`src/rtl/rat_flag_intr_unit_pkg.sv`:
```
// Shared types and constants for the RAT flag / interrupt stage.
package rat_flags_pkg;

  typedef enum logic [1:0] {
    C_HOLD = 2'b00,
    C_LOAD = 2'b01,
    C_SET  = 2'b10,
    C_CLR  = 2'b11
  } flg_c_op_t;

  localparam logic C_RST_VAL = 1'b0;
  localparam logic Z_RST_VAL = 1'b0;
  localparam logic I_RST_VAL = 1'b0;

  localparam int DEF_INTR_SYNC_STAGES = 2;

endpackage

```
`src/rtl/rat_flag_intr_unit_if.sv`:
```
// Control-unit <-> flag/interrupt stage signal bundle.
interface rat_flag_intr_unit_if;
  logic       ALU_C;
  logic       ALU_Z;
  logic [1:0] FLG_C_OP;
  logic       FLG_Z_LD;
  logic       FLG_RESTORE;
  logic       I_SET;
  logic       I_CLR;
  logic       INTR;
  logic       INT_ACK;
  logic       C_FLAG;
  logic       Z_FLAG;
  logic       I_FLAG;
  logic       INT_REQ;

  modport master (
    output ALU_C, ALU_Z, FLG_C_OP, FLG_Z_LD, FLG_RESTORE, I_SET, I_CLR, INTR, INT_ACK,
    input  C_FLAG, Z_FLAG, I_FLAG, INT_REQ
  );

  modport slave (
    input  ALU_C, ALU_Z, FLG_C_OP, FLG_Z_LD, FLG_RESTORE, I_SET, I_CLR, INTR, INT_ACK,
    output C_FLAG, Z_FLAG, I_FLAG, INT_REQ
  );
endinterface

```
`src/rtl/rat_flag_intr_unit_intr_latch.sv`:
```
// INTR synchronizer, rising-edge detector and pending latch.
module rat_intr_latch
  import rat_flags_pkg::*;
#(
  parameter int INTR_SYNC_STAGES = DEF_INTR_SYNC_STAGES
) (
  input  logic CLK,
  input  logic RST,
  input  logic INTR,
  input  logic INT_ACK,
  output logic PENDING
);

  logic [INTR_SYNC_STAGES-1:0] sync_q;
  logic [INTR_SYNC_STAGES-1:0] sync_d;
  logic                        prev_q;
  logic                        pending_q;
  logic                        pending_d;
  logic                        intr_s;
  logic                        rise;

  assign sync_d = {sync_q[INTR_SYNC_STAGES-2:0], INTR};
  assign intr_s = sync_q[INTR_SYNC_STAGES-1];
  assign rise   = intr_s & ~prev_q;

  // A fresh edge beats a coincident acknowledge so no event is dropped.
  assign pending_d = rise | (pending_q & ~INT_ACK);

  always_ff @(posedge CLK or posedge RST) begin
    if (RST) begin
      sync_q    <= '0;
      prev_q    <= 1'b0;
      pending_q <= 1'b0;
    end else begin
      sync_q    <= sync_d;
      prev_q    <= intr_s;
      pending_q <= pending_d;
    end
  end

  assign PENDING = pending_q;

endmodule

```
`src/rtl/rat_flag_intr_unit.sv`:
```
// Architectural C/Z/I flags, interrupt shadow and request generation.
// Optional shadow/restore path is built when RAT_FLAG_SHADOW_EN is defined.
module rat_flag_intr_unit
  import rat_flags_pkg::*;
#(
  parameter int INTR_SYNC_STAGES = DEF_INTR_SYNC_STAGES
) (
  input  logic               CLK,
  input  logic               RST,
  rat_flag_intr_unit_if.slave bus
);

  logic c_q, c_d;
  logic z_q, z_d;
  logic i_q, i_d;
  logic pending;

`ifdef RAT_FLAG_SHADOW_EN
  logic sh_c_q;
  logic sh_z_q;

  always_ff @(posedge CLK or posedge RST) begin
    if (RST) begin
      sh_c_q <= 1'b0;
      sh_z_q <= 1'b0;
    end else if (bus.INT_ACK) begin
      sh_c_q <= c_q;
      sh_z_q <= z_q;
    end
  end
`else
  logic unused_restore;
  assign unused_restore = bus.FLG_RESTORE;
`endif

  always_comb begin
    c_d = c_q;
    z_d = z_q;
    // Interrupt entry freezes C/Z so the shadow captures a stable pair.
    if (!bus.INT_ACK) begin
`ifdef RAT_FLAG_SHADOW_EN
      if (bus.FLG_RESTORE) begin
        c_d = sh_c_q;
        z_d = sh_z_q;
      end else
`endif
      begin
        case (flg_c_op_t'(bus.FLG_C_OP))
          C_LOAD:  c_d = bus.ALU_C;
          C_SET:   c_d = 1'b1;
          C_CLR:   c_d = 1'b0;
          default: c_d = c_q;
        endcase
        if (bus.FLG_Z_LD) begin
          z_d = bus.ALU_Z;
        end
      end
    end
  end

  always_comb begin
    i_d = i_q;
    if (bus.INT_ACK || bus.I_CLR) begin
      i_d = 1'b0;
    end else if (bus.I_SET) begin
      i_d = 1'b1;
    end
  end

  always_ff @(posedge CLK or posedge RST) begin
    if (RST) begin
      c_q <= C_RST_VAL;
      z_q <= Z_RST_VAL;
      i_q <= I_RST_VAL;
    end else begin
      c_q <= c_d;
      z_q <= z_d;
      i_q <= i_d;
    end
  end

  rat_intr_latch #(
    .INTR_SYNC_STAGES(INTR_SYNC_STAGES)
  ) u_latch (
    .CLK    (CLK),
    .RST    (RST),
    .INTR   (bus.INTR),
    .INT_ACK(bus.INT_ACK),
    .PENDING(pending)
  );

  assign bus.C_FLAG  = c_q;
  assign bus.Z_FLAG  = z_q;
  assign bus.I_FLAG  = i_q;
  assign bus.INT_REQ = pending & i_q;

endmodule

```
`src/flat_wrapper.sv`:
```
// flat-port wrapper written by rule: the top's interface ports become plain ports
module rat_flag_intr_unit_flat import rat_flags_pkg::*;
#(
  parameter int INTR_SYNC_STAGES = DEF_INTR_SYNC_STAGES
)
  (CLK, RST, bus_ALU_C, bus_ALU_Z, bus_FLG_C_OP, bus_FLG_Z_LD, bus_FLG_RESTORE, bus_I_SET, bus_I_CLR, bus_INTR, bus_INT_ACK, bus_C_FLAG, bus_Z_FLAG, bus_I_FLAG, bus_INT_REQ);
  rat_flag_intr_unit_if bus_i ();
  input  logic CLK;
  input  logic RST;
  input wire logic [$bits(bus_i.ALU_C)-1:0] bus_ALU_C;
  input wire logic [$bits(bus_i.ALU_Z)-1:0] bus_ALU_Z;
  input wire logic [$bits(bus_i.FLG_C_OP)-1:0] bus_FLG_C_OP;
  input wire logic [$bits(bus_i.FLG_Z_LD)-1:0] bus_FLG_Z_LD;
  input wire logic [$bits(bus_i.FLG_RESTORE)-1:0] bus_FLG_RESTORE;
  input wire logic [$bits(bus_i.I_SET)-1:0] bus_I_SET;
  input wire logic [$bits(bus_i.I_CLR)-1:0] bus_I_CLR;
  input wire logic [$bits(bus_i.INTR)-1:0] bus_INTR;
  input wire logic [$bits(bus_i.INT_ACK)-1:0] bus_INT_ACK;
  output wire logic [$bits(bus_i.C_FLAG)-1:0] bus_C_FLAG;
  output wire logic [$bits(bus_i.Z_FLAG)-1:0] bus_Z_FLAG;
  output wire logic [$bits(bus_i.I_FLAG)-1:0] bus_I_FLAG;
  output wire logic [$bits(bus_i.INT_REQ)-1:0] bus_INT_REQ;
  assign bus_i.ALU_C = bus_ALU_C;
  assign bus_i.ALU_Z = bus_ALU_Z;
  assign bus_i.FLG_C_OP = bus_FLG_C_OP;
  assign bus_i.FLG_Z_LD = bus_FLG_Z_LD;
  assign bus_i.FLG_RESTORE = bus_FLG_RESTORE;
  assign bus_i.I_SET = bus_I_SET;
  assign bus_i.I_CLR = bus_I_CLR;
  assign bus_i.INTR = bus_INTR;
  assign bus_i.INT_ACK = bus_INT_ACK;
  assign bus_C_FLAG = bus_i.C_FLAG;
  assign bus_Z_FLAG = bus_i.Z_FLAG;
  assign bus_I_FLAG = bus_i.I_FLAG;
  assign bus_INT_REQ = bus_i.INT_REQ;
  rat_flag_intr_unit #(.INTR_SYNC_STAGES(INTR_SYNC_STAGES)) u_core (.CLK(CLK), .RST(RST), .bus(bus_i));
endmodule
```
`config.mk`:
```
export PLATFORM = ihp-sg13g2
export DESIGN_NAME = rat_flag_intr_unit_flat
export DESIGN_NICKNAME = d
export VERILOG_FILES = /design/src/rtl/rat_flag_intr_unit_pkg.sv /design/src/rtl/rat_flag_intr_unit_if.sv /design/src/rtl/rat_flag_intr_unit_intr_latch.sv /design/src/rtl/rat_flag_intr_unit.sv /design/src/flat_wrapper.sv
export SDC_FILE = /design/constraint.sdc
export NUM_CORES = 1
export LEC_CHECK = 0
export CAP_MARGIN = 20
export CORE_AREA = 17 17 80 83
export CTS_CLUSTER_DIAMETER = 120
export DETAILED_ROUTE_END_ITERATION = 12
export DIE_AREA = 0 0 97 100
export DONT_BUFFER_PORTS = 1
export SLEW_MARGIN = 20
export SYNTH_ARGS = -nofsm -noshare
export SYNTH_HDL_FRONTEND = slang
export SYNTH_SLANG_ARGS = --single-unit
```
`constraint.sdc`:
```
create_clock -name CLK -period 1.3 [get_ports CLK]
set_clock_uncertainty 0.1 [all_clocks]
set_input_delay 0.13 -clock CLK [delete_from_list [all_inputs] [get_ports CLK]]
set_output_delay 0.13 -clock CLK [all_outputs]
set_load 0.01 [all_outputs]
```
; ---- Word level (Yosys, flattened, before mapping)
; Index checks and enable logic that the tools add are counted.
[word_totals]
reg_bits = 7
in_bits = 12
output_inout_bits = 4
wordCells = 23
[classes]
eq_ne = 3
muxes = 3
bitwise_logic = 6
n_reduce_logical = 5
[op_table]
columns = operator, n
row1 = 2-bit == test (second input constant), 2
row2 = 2-bit AND reduction, 2
row3 = 1-bit AND, 3
row4 = 1-bit case mux with 3 select lines, 1
row5 = 3-bit nonzero test, 1
row6 = 2-bit by 1-bit == test with 1-bit output (second input constant), 1
row7 = 1-bit two-way mux, 2
row8 = 1-bit NOT, 2
row9 = 2-bit nonzero test, 1
row10 = 1-bit logical OR, 1
row11 = 1-bit OR, 1

; ---- Longest topological paths before layout
; Gate-level depths: netlist of run 1.
[logic_depth]
depth_word = 3
mapped_depth = 2
ltp_nobuf = 2

; ---- Modules after synthesis
; A second synthesis of run 1 with hierarchy kept.
[unflattened]
hier_cells = 22
hier_area_um2 = 480.8
[by_module_without_submodules]
columns = mod, instances, cells_each, area_per_inst_um2, seq_area_each_um2
row1 = rat_flag_intr_unit, 1, 14, 255.8, 147.0
row2 = rat_intr_latch, 1, 8, 225.0, 196.0

; ---- Worst setup path after synthesis of run 1
; OpenSTA, ideal clock, no wires.
[synth_timing]
path_type = register to register
start = register u_core.bus.C_FLAG (netlist name)
end = register u_core.c_q (netlist: u_core.bus.C_FLAG)
setup_time_ns = 0.138
arrival_time_ns = 0.344
required_time_ns = 1.062
setup_slack_ns = 0.718
path_stages_with_launch = 3
n_path_buf = 0
period_less_slack_ns = 0.582
cell_sequence = dfrbpq_1 > inv_1 > a221oi_1
[synth_lines]
columns = item, line
row1 = end signal: assignment, rat_flag_intr_unit.sv:72  ; c_q <= C_RST_VAL;
row2 = end signal: assignment, rat_flag_intr_unit.sv:76  ; c_q <= c_d;
row3 = end: declaration, rat_flag_intr_unit.sv:13  ; logic c_q, c_d;

; ---- Worst setup path after layout of run 1
[layout_timing]
start = input port bus_I_CLR
end = register u_core.i_q (netlist: u_core.bus.I_FLAG)
[layout_via]
elab_chain_len = 2
word_cells_on_any_way = 3
classes_between = 1 x mux / 2 x reduce/logical
[layout_rtl]
columns = item, line
row1 = start: declaration, flat_wrapper.sv:16  ; input wire logic [$bits(bus_i.I_CLR)-1:0] bus_I_CLR;
row2 = 1-bit logical OR *, rat_flag_intr_unit.sv:63  ; if (bus.INT_ACK || bus.I_CLR) begin
row3 = 1-bit two-way mux or 2-bit nonzero test (tied branches), --
row4 = end signal: assignment, rat_flag_intr_unit.sv:78  ; i_q <= i_d;
row5 = end: declaration, rat_flag_intr_unit.sv:15  ; logic i_q, i_d;
; Every way passes the cells marked *; elsewhere a longest branch is shown, timed or not.
; A chain may end at the register's enable or synchronous reset.

==> results of run 1 <==
## flip-flops by register name, summed over array words and instances (netlist names)
register / flops
u_core.bus.Z_FLAG: 1
u_core.u_latch.prev_q: 1
u_core.bus.C_FLAG: 1
u_core.u_latch.sync_q: 2
u_core.bus.I_FLAG: 1
u_core.u_latch.PENDING: 1
## cell type report
cell class / count / area share
Clock inverter: 1 / 0.00898
Timing Repair Buffer: 6 / 0.162
Sequential cell: 7 / 0.566
Clock buffer: 3 / 0.0449
Multi-Input combinational cell: 11 / 0.192
Inverter: 3 / 0.0269
## layer usage
layer | share of wire | up-vias | track usage
Metal1 | - | 93 | -
Metal2 | 0.37 | 66 | 0.0250
Metal3 | 0.63 | 0 | 0.0338
Metal4 | 0 | 0 | 0
Metal5 | 0 | - | 0
## final timing paths
check                                                endpoint  cells past startpoint
min in group asynchronous  u_core.u_latch.sync_q[0]$_DFF_PP0_                      1
min                             u_core.bus.C_FLAG$_DFFE_PP0P_                      2
max reg2reg                     u_core.bus.I_FLAG$_DFFE_PP0P_                      3
max in group asynchronous       u_core.bus.I_FLAG$_DFFE_PP0P_                      1
max                             u_core.bus.I_FLAG$_DFFE_PP0P_                      3
min reg2reg                u_core.u_latch.sync_q[1]$_DFF_PP0_                      0
## report_power, final
group / internal [uW] / switching, uW / total [uW]
clock: 47.7 / 45.8 / 93.8
combinational: 18.3 / 7.96 / 26.3
sequential: 305 / 8.35 / 313
## cells in the final DEF, fill, tap and decap left out
cell / n
nor2b_2: 1
buf_2: 3
inv_1: 4
and2_1: 1
nand2b_1: 2
dlygate4sd3_1: 6
nor2_1: 1
nor3_1: 2
mux2_1: 1
dfrbpq_1: 7
nor2b_1: 1
o21ai_1: 1
a221oi_1: 1
## cells by family after synthesis
logic type / share of synthesized area
and+or+nand+nor: 0.156
DFF: 0.721
buffers and inverters: 0.0344
AOI/OAI and AO/OA: 0.0496
muxes: 0.0382
## repair_timing
action | in CTS | in global routing
hold buffers | 5 | 1
endpoints found under the setup margin | 0 | 0
hold endpoints to repair | 4 | 1
## per-stage QoR
| stage | cells | instance area, um2 | util | hold slack, ps |
|---|---|---|---|---|
| CTS | 30 | 590 | 0.156 | 1.19 |
| global route | 31 | 606 | 0.161 | 7.16 |
| global placement | 21 | 475 | 0.126 | 62.5 |
| detailed placement | 21 | 475 | 0.126 | 62.4 |
| floorplan | 21 | 475 | - | 62.2 |
| finish | 31 | 606 | 0.161 | 14.6 |
==> metrics, run 1 <==
CP Data Required Time 1230 ps; FILL cells 272; Final Max Slew Viols 0; Slowest-stage cell, CP dlygate4sd3_1; CP delay by family, top buffers and inverters; Tcrit/Tclk final 0.792; Worst Tran Pin Value 183 ps; TritonRoute pass-1 iters 2; Clock Latency Late Sink 150 ps; Max clock buf depth 2; Peak Freq 971 MHz; flops & latches, synth 7; Area Growth Syn to Fin 27.5%; GRT Overall Usage 0.0152; Avg Inst Size Synth 22.6 um2; CTS tree done; top post-synthesis cells by area dfrbpq_1, mux2_1, nand2b_1, nor3_1, inv_1; worst path arrival time 960 ps; Gate Count Post-Synth 21; pre-CTS setup slack 662 ps; Setup TNS Final 0 ps; # Post-CTS Setup Buffers 0; Power Density 715 nW/um2; first-pass GRT wire length 1280 um; CTS clock-pin slew for the worst setup and hold paths 40 ps; Metal2 WL 321 um; leak pwr 0.201 uW; post-synthesis sequential area ratio 0.721; Hold Crit Class in2reg; Netlist cell types 11; most used cell, CP dlygate4sd3_1; Die Ht 100 um; outcome complete, no violations; Nets 44; largest net degree at the start of global routing 8; I/O Buffers 0; area of the multi-input gates 116 um2; CP Launch Type input port; final worst slack 270 ps; start point of the critical path bus_I_CLR; warnings from Yosys 1; top-area cell type share of the netlist area 0.721; diodes inserted 0; Inserted Clock Buffers 3; crit end category flop; vias in the first global route 181; initial detailed-routing violation count 11; ys flop type dfrbpq_1; grt total ovfl 0; die area 9700 um2; worst path cell trace dlygate4sd3_1 > nor3_1 > dlygate4sd3_1; Syn Nets 33; mapped cell area 475 um2; drt total wl 870 um; share of layout cells above drive strength 1 0.129; final setup fails 0; max incr delay on CP 380 ps; post-CTS sizing 0; clock root buffer buf_2; unrepaired setup endpoints after global routing false; min Tclk post-route 1030 ps; VDD IR-drop max 2.67 mV; Hold Violations, Final 0; GP Congestion 0.493; most frequent cell after synthesis dfrbpq_1; setup slack, reg-to-reg 350 ps; wire per inst 28.1 um; initial antenna violation count 0; H-tree levels 1; CTS sink count 7; Crit Path Class in2reg; Metal3 WL 549 um; Final HPWL DP 706 um; # Taps 0; Via-to-Cell Ratio 5.13; # DRC 0; Boundary Pins 16; Routed Antenna Nets 0; R2R Path Start u_core.bus.I_FLAG$_DFFE_PP0P_; Seq. cell area 343 um2; initial core utilization 0.126; core area 3770 um2; Design Power 433 uW; top post-synthesis cells by count dfrbpq_1, inv_1, nand2b_1, nor3_1; Metal4 WL 0 um; critical path fanouts, max 1; Vias 159; slew margin rel. 0.927; Hold Startpoint bus_FLG_C_OP[1]; max_cap viols 0; row cnt 16; Die W 97 um; Bufs and invs on worst path 2; cell taking the most area after synthesis dfrbpq_1; max-fanout violation count 0
Power figures use the tool's default switching activity.
==> run 2: changes to the inputs <==
clock period = 1 ns   (was 1.3 ns; I/O delays follow)
==> run 2 against run 1 <==
  * Flip-flop and latch count did not move
  * Via count rose by 8.2%
  * Global-route usage rose by 0.056 points
  * Worst setup slack got worse by 36 ps
  * Cell area rose by 8.1%
  * Clock power rose by 30%
==> metrics, run 2 (synthesis gave the netlist of run 1 again) <==
CTS clock-pin slew for the worst setup and hold paths 40 ps (about the same); I/O Buffers 0 (unchanged); start point of the critical path bus_FLG_C_OP[1]; GRT Overall Usage 0.0157 (+0.000557); Hold Violations, Final 0 (unchanged); die area 9700 um2 (unchanged); Final Instance Area 655 um2 (+8.1%); Final HPWL DP 706 um (unchanged); Area Growth Syn to Fin 37.8%; row cnt 16 (unchanged); Crit Path Class in2reg; most frequent cells in the layout dlygate4sd3_1, dfrbpq_1, inv_1; Peak Freq 1310 MHz; Largest register FFs 2 (unchanged); DP Area 475 um2 (unchanged); TritonRoute pass-1 iters 2 (unchanged); Nets 47 (+6.8%); Biggest register u_core.u_latch.sync_q; unrepaired setup endpoints after global routing false; area of the multi-input gates 116 um2 (unchanged); Seq. cell area 343 um2 (unchanged); Final Non-Filler Cells 34 (+9.7%); CTS tree done; outcome complete, no violations; Via-to-Cell Ratio 5.06 (-1.4%); Worst Tran Pin Value 181 ps (-2.25 ps); Slowest-stage cell, CP dlygate4sd3_1; crit end category flop; Clock Latency Late Sink 150 ps (about the same); # Post-CTS Setup Buffers 0 (unchanged); grt total ovfl 0 (unchanged); slew margin rel. 0.928 (about the same); CP Data Required Time 910 ps (-320 ps); H-tree levels 1 (unchanged); Tcrit/Tclk final 0.766; max_cap viols 0 (unchanged); CTS sink count 7 (unchanged); Power Density 873 nW/um2 (+22%); core area 3770 um2 (unchanged); # DRC 0 (unchanged); diodes inserted 0 (unchanged); initial core utilization 0.126 (unchanged); CP delay by family, top buffers and inverters; worst path arrival time 680 ps (-280 ps); largest net degree at the start of global routing 8 (unchanged); drt total wl 923 um (+6.1%); Die W 97 um (unchanged); vias in the first global route 187 (+3.3%); GP Congestion 0.493 (about the same); max-fanout violation count 0 (unchanged); Inserted Clock Buffers 3 (unchanged); Hold Crit Class in2reg; VDD IR-drop max 3.48 mV (+30%); Final Max Slew Viols 0 (unchanged); R2R Path Start u_core.bus.C_FLAG$_DFFE_PP0P_; Hold Startpoint bus_INT_ACK; final setup fails 0 (unchanged); most common cell after layout, fill and taps aside dlygate4sd3_1; Vias 172 (+8.2%); FILL cells 271 (-0.37%); share of layout cells above drive strength 1 0.118 (-0.0114); CP Launch Type input port; Setup TNS Final 0 ps (unchanged); Bufs and invs on worst path 1 (-1); critical path fanouts, max 2 (+1); min Tclk post-route 766 ps; leak pwr 0.199 uW (-1.4%); initial detailed-routing violation count 11 (unchanged); clock root buffer buf_2; initial antenna violation count 0 (unchanged); Max clock buf depth 2 (unchanged); Boundary Pins 16 (unchanged); fin util 0.174 (+0.0130); Routed Antenna Nets 0 (unchanged); worst path cell trace dlygate4sd3_1 > nand2b_1 > a221oi_1; wire per inst 27.1 um (-3.3%); Die Ht 100 um (unchanged); first-pass GRT wire length 1340 um (+4.5%); Placed Cells 21 (unchanged); max incr delay on CP 370 ps (about the same); # Taps 0 (unchanged)
run 2: through the flow:
step | hold slack (ps) | setup slack (ps) | power (uW)
after floorplan | 32.2 | 418 | 426
after global placement | 32.5 | 369 | 432
after detailed placement | 32.4 | 362 | 433
after CTS | 8.66 | 4.53 | 576
after global routing | 6.18 | 221 | 596
final | 12.8 | 234 | 572
run 2: metal layers:
layer	GRT usage	wire (um)
Metal2	0.0277	373
Metal3	0.0338	549
Metal4	0	0
Metal5	0	0
run 2: final timing paths:
kind / end / slack (ps) / depth (start not counted)
min: u_core.bus.Z_FLAG$_DFFE_PP0P_ / 10 / 2
min in group asynchronous: u_core.u_latch.sync_q[0]$_DFF_PP0_ / 130 / 1
min reg2reg: u_core.u_latch.sync_q[1]$_DFF_PP0_ / 100 / 0
max in group asynchronous: u_core.bus.I_FLAG$_DFFE_PP0P_ / 650 / 1
max: u_core.bus.C_FLAG$_DFFE_PP0P_ / 230 / 3
max reg2reg: u_core.bus.C_FLAG$_DFFE_PP0P_ / 360 / 2
run 2: what timing repair did:
| item | CTS | global route |
|---|---|---|
| hold endpoints to repair | 5 | 1 |
| resized for setup | 0 | 0 |
| setup endpoints to repair | 0 | 1 |
| hold buffers | 8 | 2 |
run 2: report_power, final:
part           switching (uW)  internal, uW
Combinational            12.2          30.3
Sequential               11.3           396
Clock                    59.8          62.1
Total                    83.3           488
run 2: layout make-up:
class                   instances  share of cell area
flip-flops and latches          7               0.524
repair buffers                  9               0.224
multi-input cells              11               0.177
clock buffers                   3              0.0416
inverters                       3              0.0249
clock inverters                 1             0.00831
==> run 3: changes to the inputs <==
clock period = 0.8 ns   (was 1 ns; I/O delays follow)
==> run 3 against run 2 <==
  * Clock power increased by 25%
  * Worst hold slack gained 84 ps
  * First-iteration DRC count up 18%
==> metrics, run 3 (synthesis gave the netlist of run 1 again) <==
I/O Buffers 0 (unchanged); clock root buffer buf_2; slew margin rel. 0.928 (about the same); initial detailed-routing violation count 13 (+2); worst path arrival time 660 ps (-20 ps); max_cap viols 0 (unchanged); critical path fanouts, max 2 (unchanged); Routed Antenna Nets 0 (unchanged); crit end category flop; leak pwr 0.198 uW (-0.19%); Inserted Clock Buffers 3 (unchanged); outcome complete, no violations; Die Ht 100 um (unchanged); GP Congestion 0.493 (unchanged); drt total wl 902 um (-2.3%); Vias 172 (unchanged); Final Max Slew Viols 0 (unchanged); Worst Tran Pin Value 181 ps (-0.0679 ps); CP Launch Type input port; wire per inst 25.8 um (-5.1%); Area Growth Syn to Fin 41.2%; setup slack, reg-to-reg 160 ps (-200 ps); # Post-CTS Setup Buffers 0 (unchanged); initial antenna violation count 0 (unchanged); Setup TNS Final 0 ps (unchanged); start point of the critical path bus_FLG_C_OP[1]; Peak Freq 1340 MHz; diodes inserted 0 (unchanged); grt total ovfl 0 (unchanged); CTS clock-pin slew for the worst setup and hold paths 40 ps (about the same); row cnt 16 (unchanged); max-fanout violation count 0 (unchanged); R2R depth 2 (unchanged); # Taps 0 (unchanged); H-tree levels 1 (unchanged); hold_buf cts 9 (+1); Nets 48 (+2.1%); reg2reg end u_core.bus.C_FLAG$_DFFE_PP0P_; first-pass GRT wire length 1350 um (+0.52%); Power Density 1070 nW/um2 (+22%); post-CTS sizing 0 (unchanged); min Tclk post-route 745 ps; Biggest register u_core.u_latch.sync_q; # DRC 0 (unchanged); TritonRoute pass-1 iters 2 (unchanged); Die W 97 um (unchanged); CP Data Required Time 710 ps (-200 ps); largest net degree at the start of global routing 8 (unchanged); Crit Path Class in2reg; share of layout cells above drive strength 1 0.114 (-0.00336); initial core utilization 0.126 (unchanged); Clock Latency Late Sink 150 ps (about the same); CTS sink count 7 (unchanged); Hold Violations, Final 0 (unchanged); vias in the first global route 187 (unchanged); hold path cells 0 (-2); Max clock buf depth 2 (unchanged); most frequent cells in the layout dlygate4sd3_1, dfrbpq_1, inv_1; core area 3770 um2 (unchanged); R2R Path Start u_core.bus.C_FLAG$_DFFE_PP0P_; Hold Crit Class reg2reg; GRT Overall Usage 0.0156 (-0.000111); fin util 0.178 (+0.00433); Tcrit/Tclk final 0.931; final setup fails 0 (unchanged); die area 9700 um2 (unchanged); CTS tree done; most common cell after layout, fill and taps aside dlygate4sd3_1; Final HPWL DP 706 um (unchanged); Largest register FFs 2 (unchanged); unrepaired setup endpoints after global routing false; Boundary Pins 16 (unchanged); VDD IR-drop max 4.30 mV (+24%); Setup crit end u_core.bus.C_FLAG$_DFFE_PP0P_; Via-to-Cell Ratio 4.91 (-2.9%)
run 3: changes by cell type in the layout (fill, tap and decap cells not counted), sizes merged:
cell	delta
dlygate4sd3	+1
run 3: final cells by class:
cell class / instances / area, um2
fillers: 269 / 3100
flip-flops and latches: 7 / 343
repair buffers: 10 / 163
multi-input cells: 11 / 116
clock buffers: 3 / 27.2
inverters: 3 / 16.3
clock inverters: 1 / 5.44
run 3: critical path, cell delays in order:
cell	delay, ps
dlygate4sd3_1	370
nand2b_1	90
a221oi_1	120
run 3: metal layers:
| metal | GRT usage | routed length, um | vias up |
|---|---|---|---|
| Metal1 | - | - | 101 |
| Metal2 | 0.0288 | 377 | 71 |
| Metal3 | 0.0327 | 525 | 0 |
| Metal4 | 0 | 0 | 0 |
| Metal5 | 0 | 0 | - |
run 3: worst min-delay path by stage:
stage / startpoint / endpoint / slack (ps)
finish: u_core.u_latch.sync_q[0]$_DFF_PP0_ / u_core.u_latch.sync_q[1]$_DFF_PP0_ / 100
global route: u_core.u_latch.sync_q[0]$_DFF_PP0_ / u_core.u_latch.sync_q[1]$_DFF_PP0_ / 100
CTS: bus_FLG_C_OP[0] / u_core.bus.C_FLAG$_DFFE_PP0P_ / 1
detailed placement: bus_INTR / u_core.u_latch.sync_q[0]$_DFF_PP0_ / 10
global placement: bus_INTR / u_core.u_latch.sync_q[0]$_DFF_PP0_ / 10
floorplan: bus_INTR / u_core.u_latch.sync_q[0]$_DFF_PP0_ / 10
run 3: per-stage QoR:
stage | setup WS (ps) | instance area (um2) | power (uW) | std cells | hold WS, ps
after global placement | 169 | 475 | 540 | 21 | 12.5
after detailed placement | 162 | 475 | 541 | 21 | 12.4
after global routing | 40.7 | 671 | 747 | 35 | 103
after floorplan | 218 | 475 | 533 | 21 | 12.2
final | 55.4 | 671 | 717 | 35 | 96.9
after CTS | 59.5 | 655 | 723 | 34 | 1.25
run 3: where the power goes:
part | internal [uW] | total, uW | switching (uW)
sequential | 495 | 509 | 14.1
combinational | 40.4 | 55.8 | 15.4
clock | 77.6 | 152 | 74.5
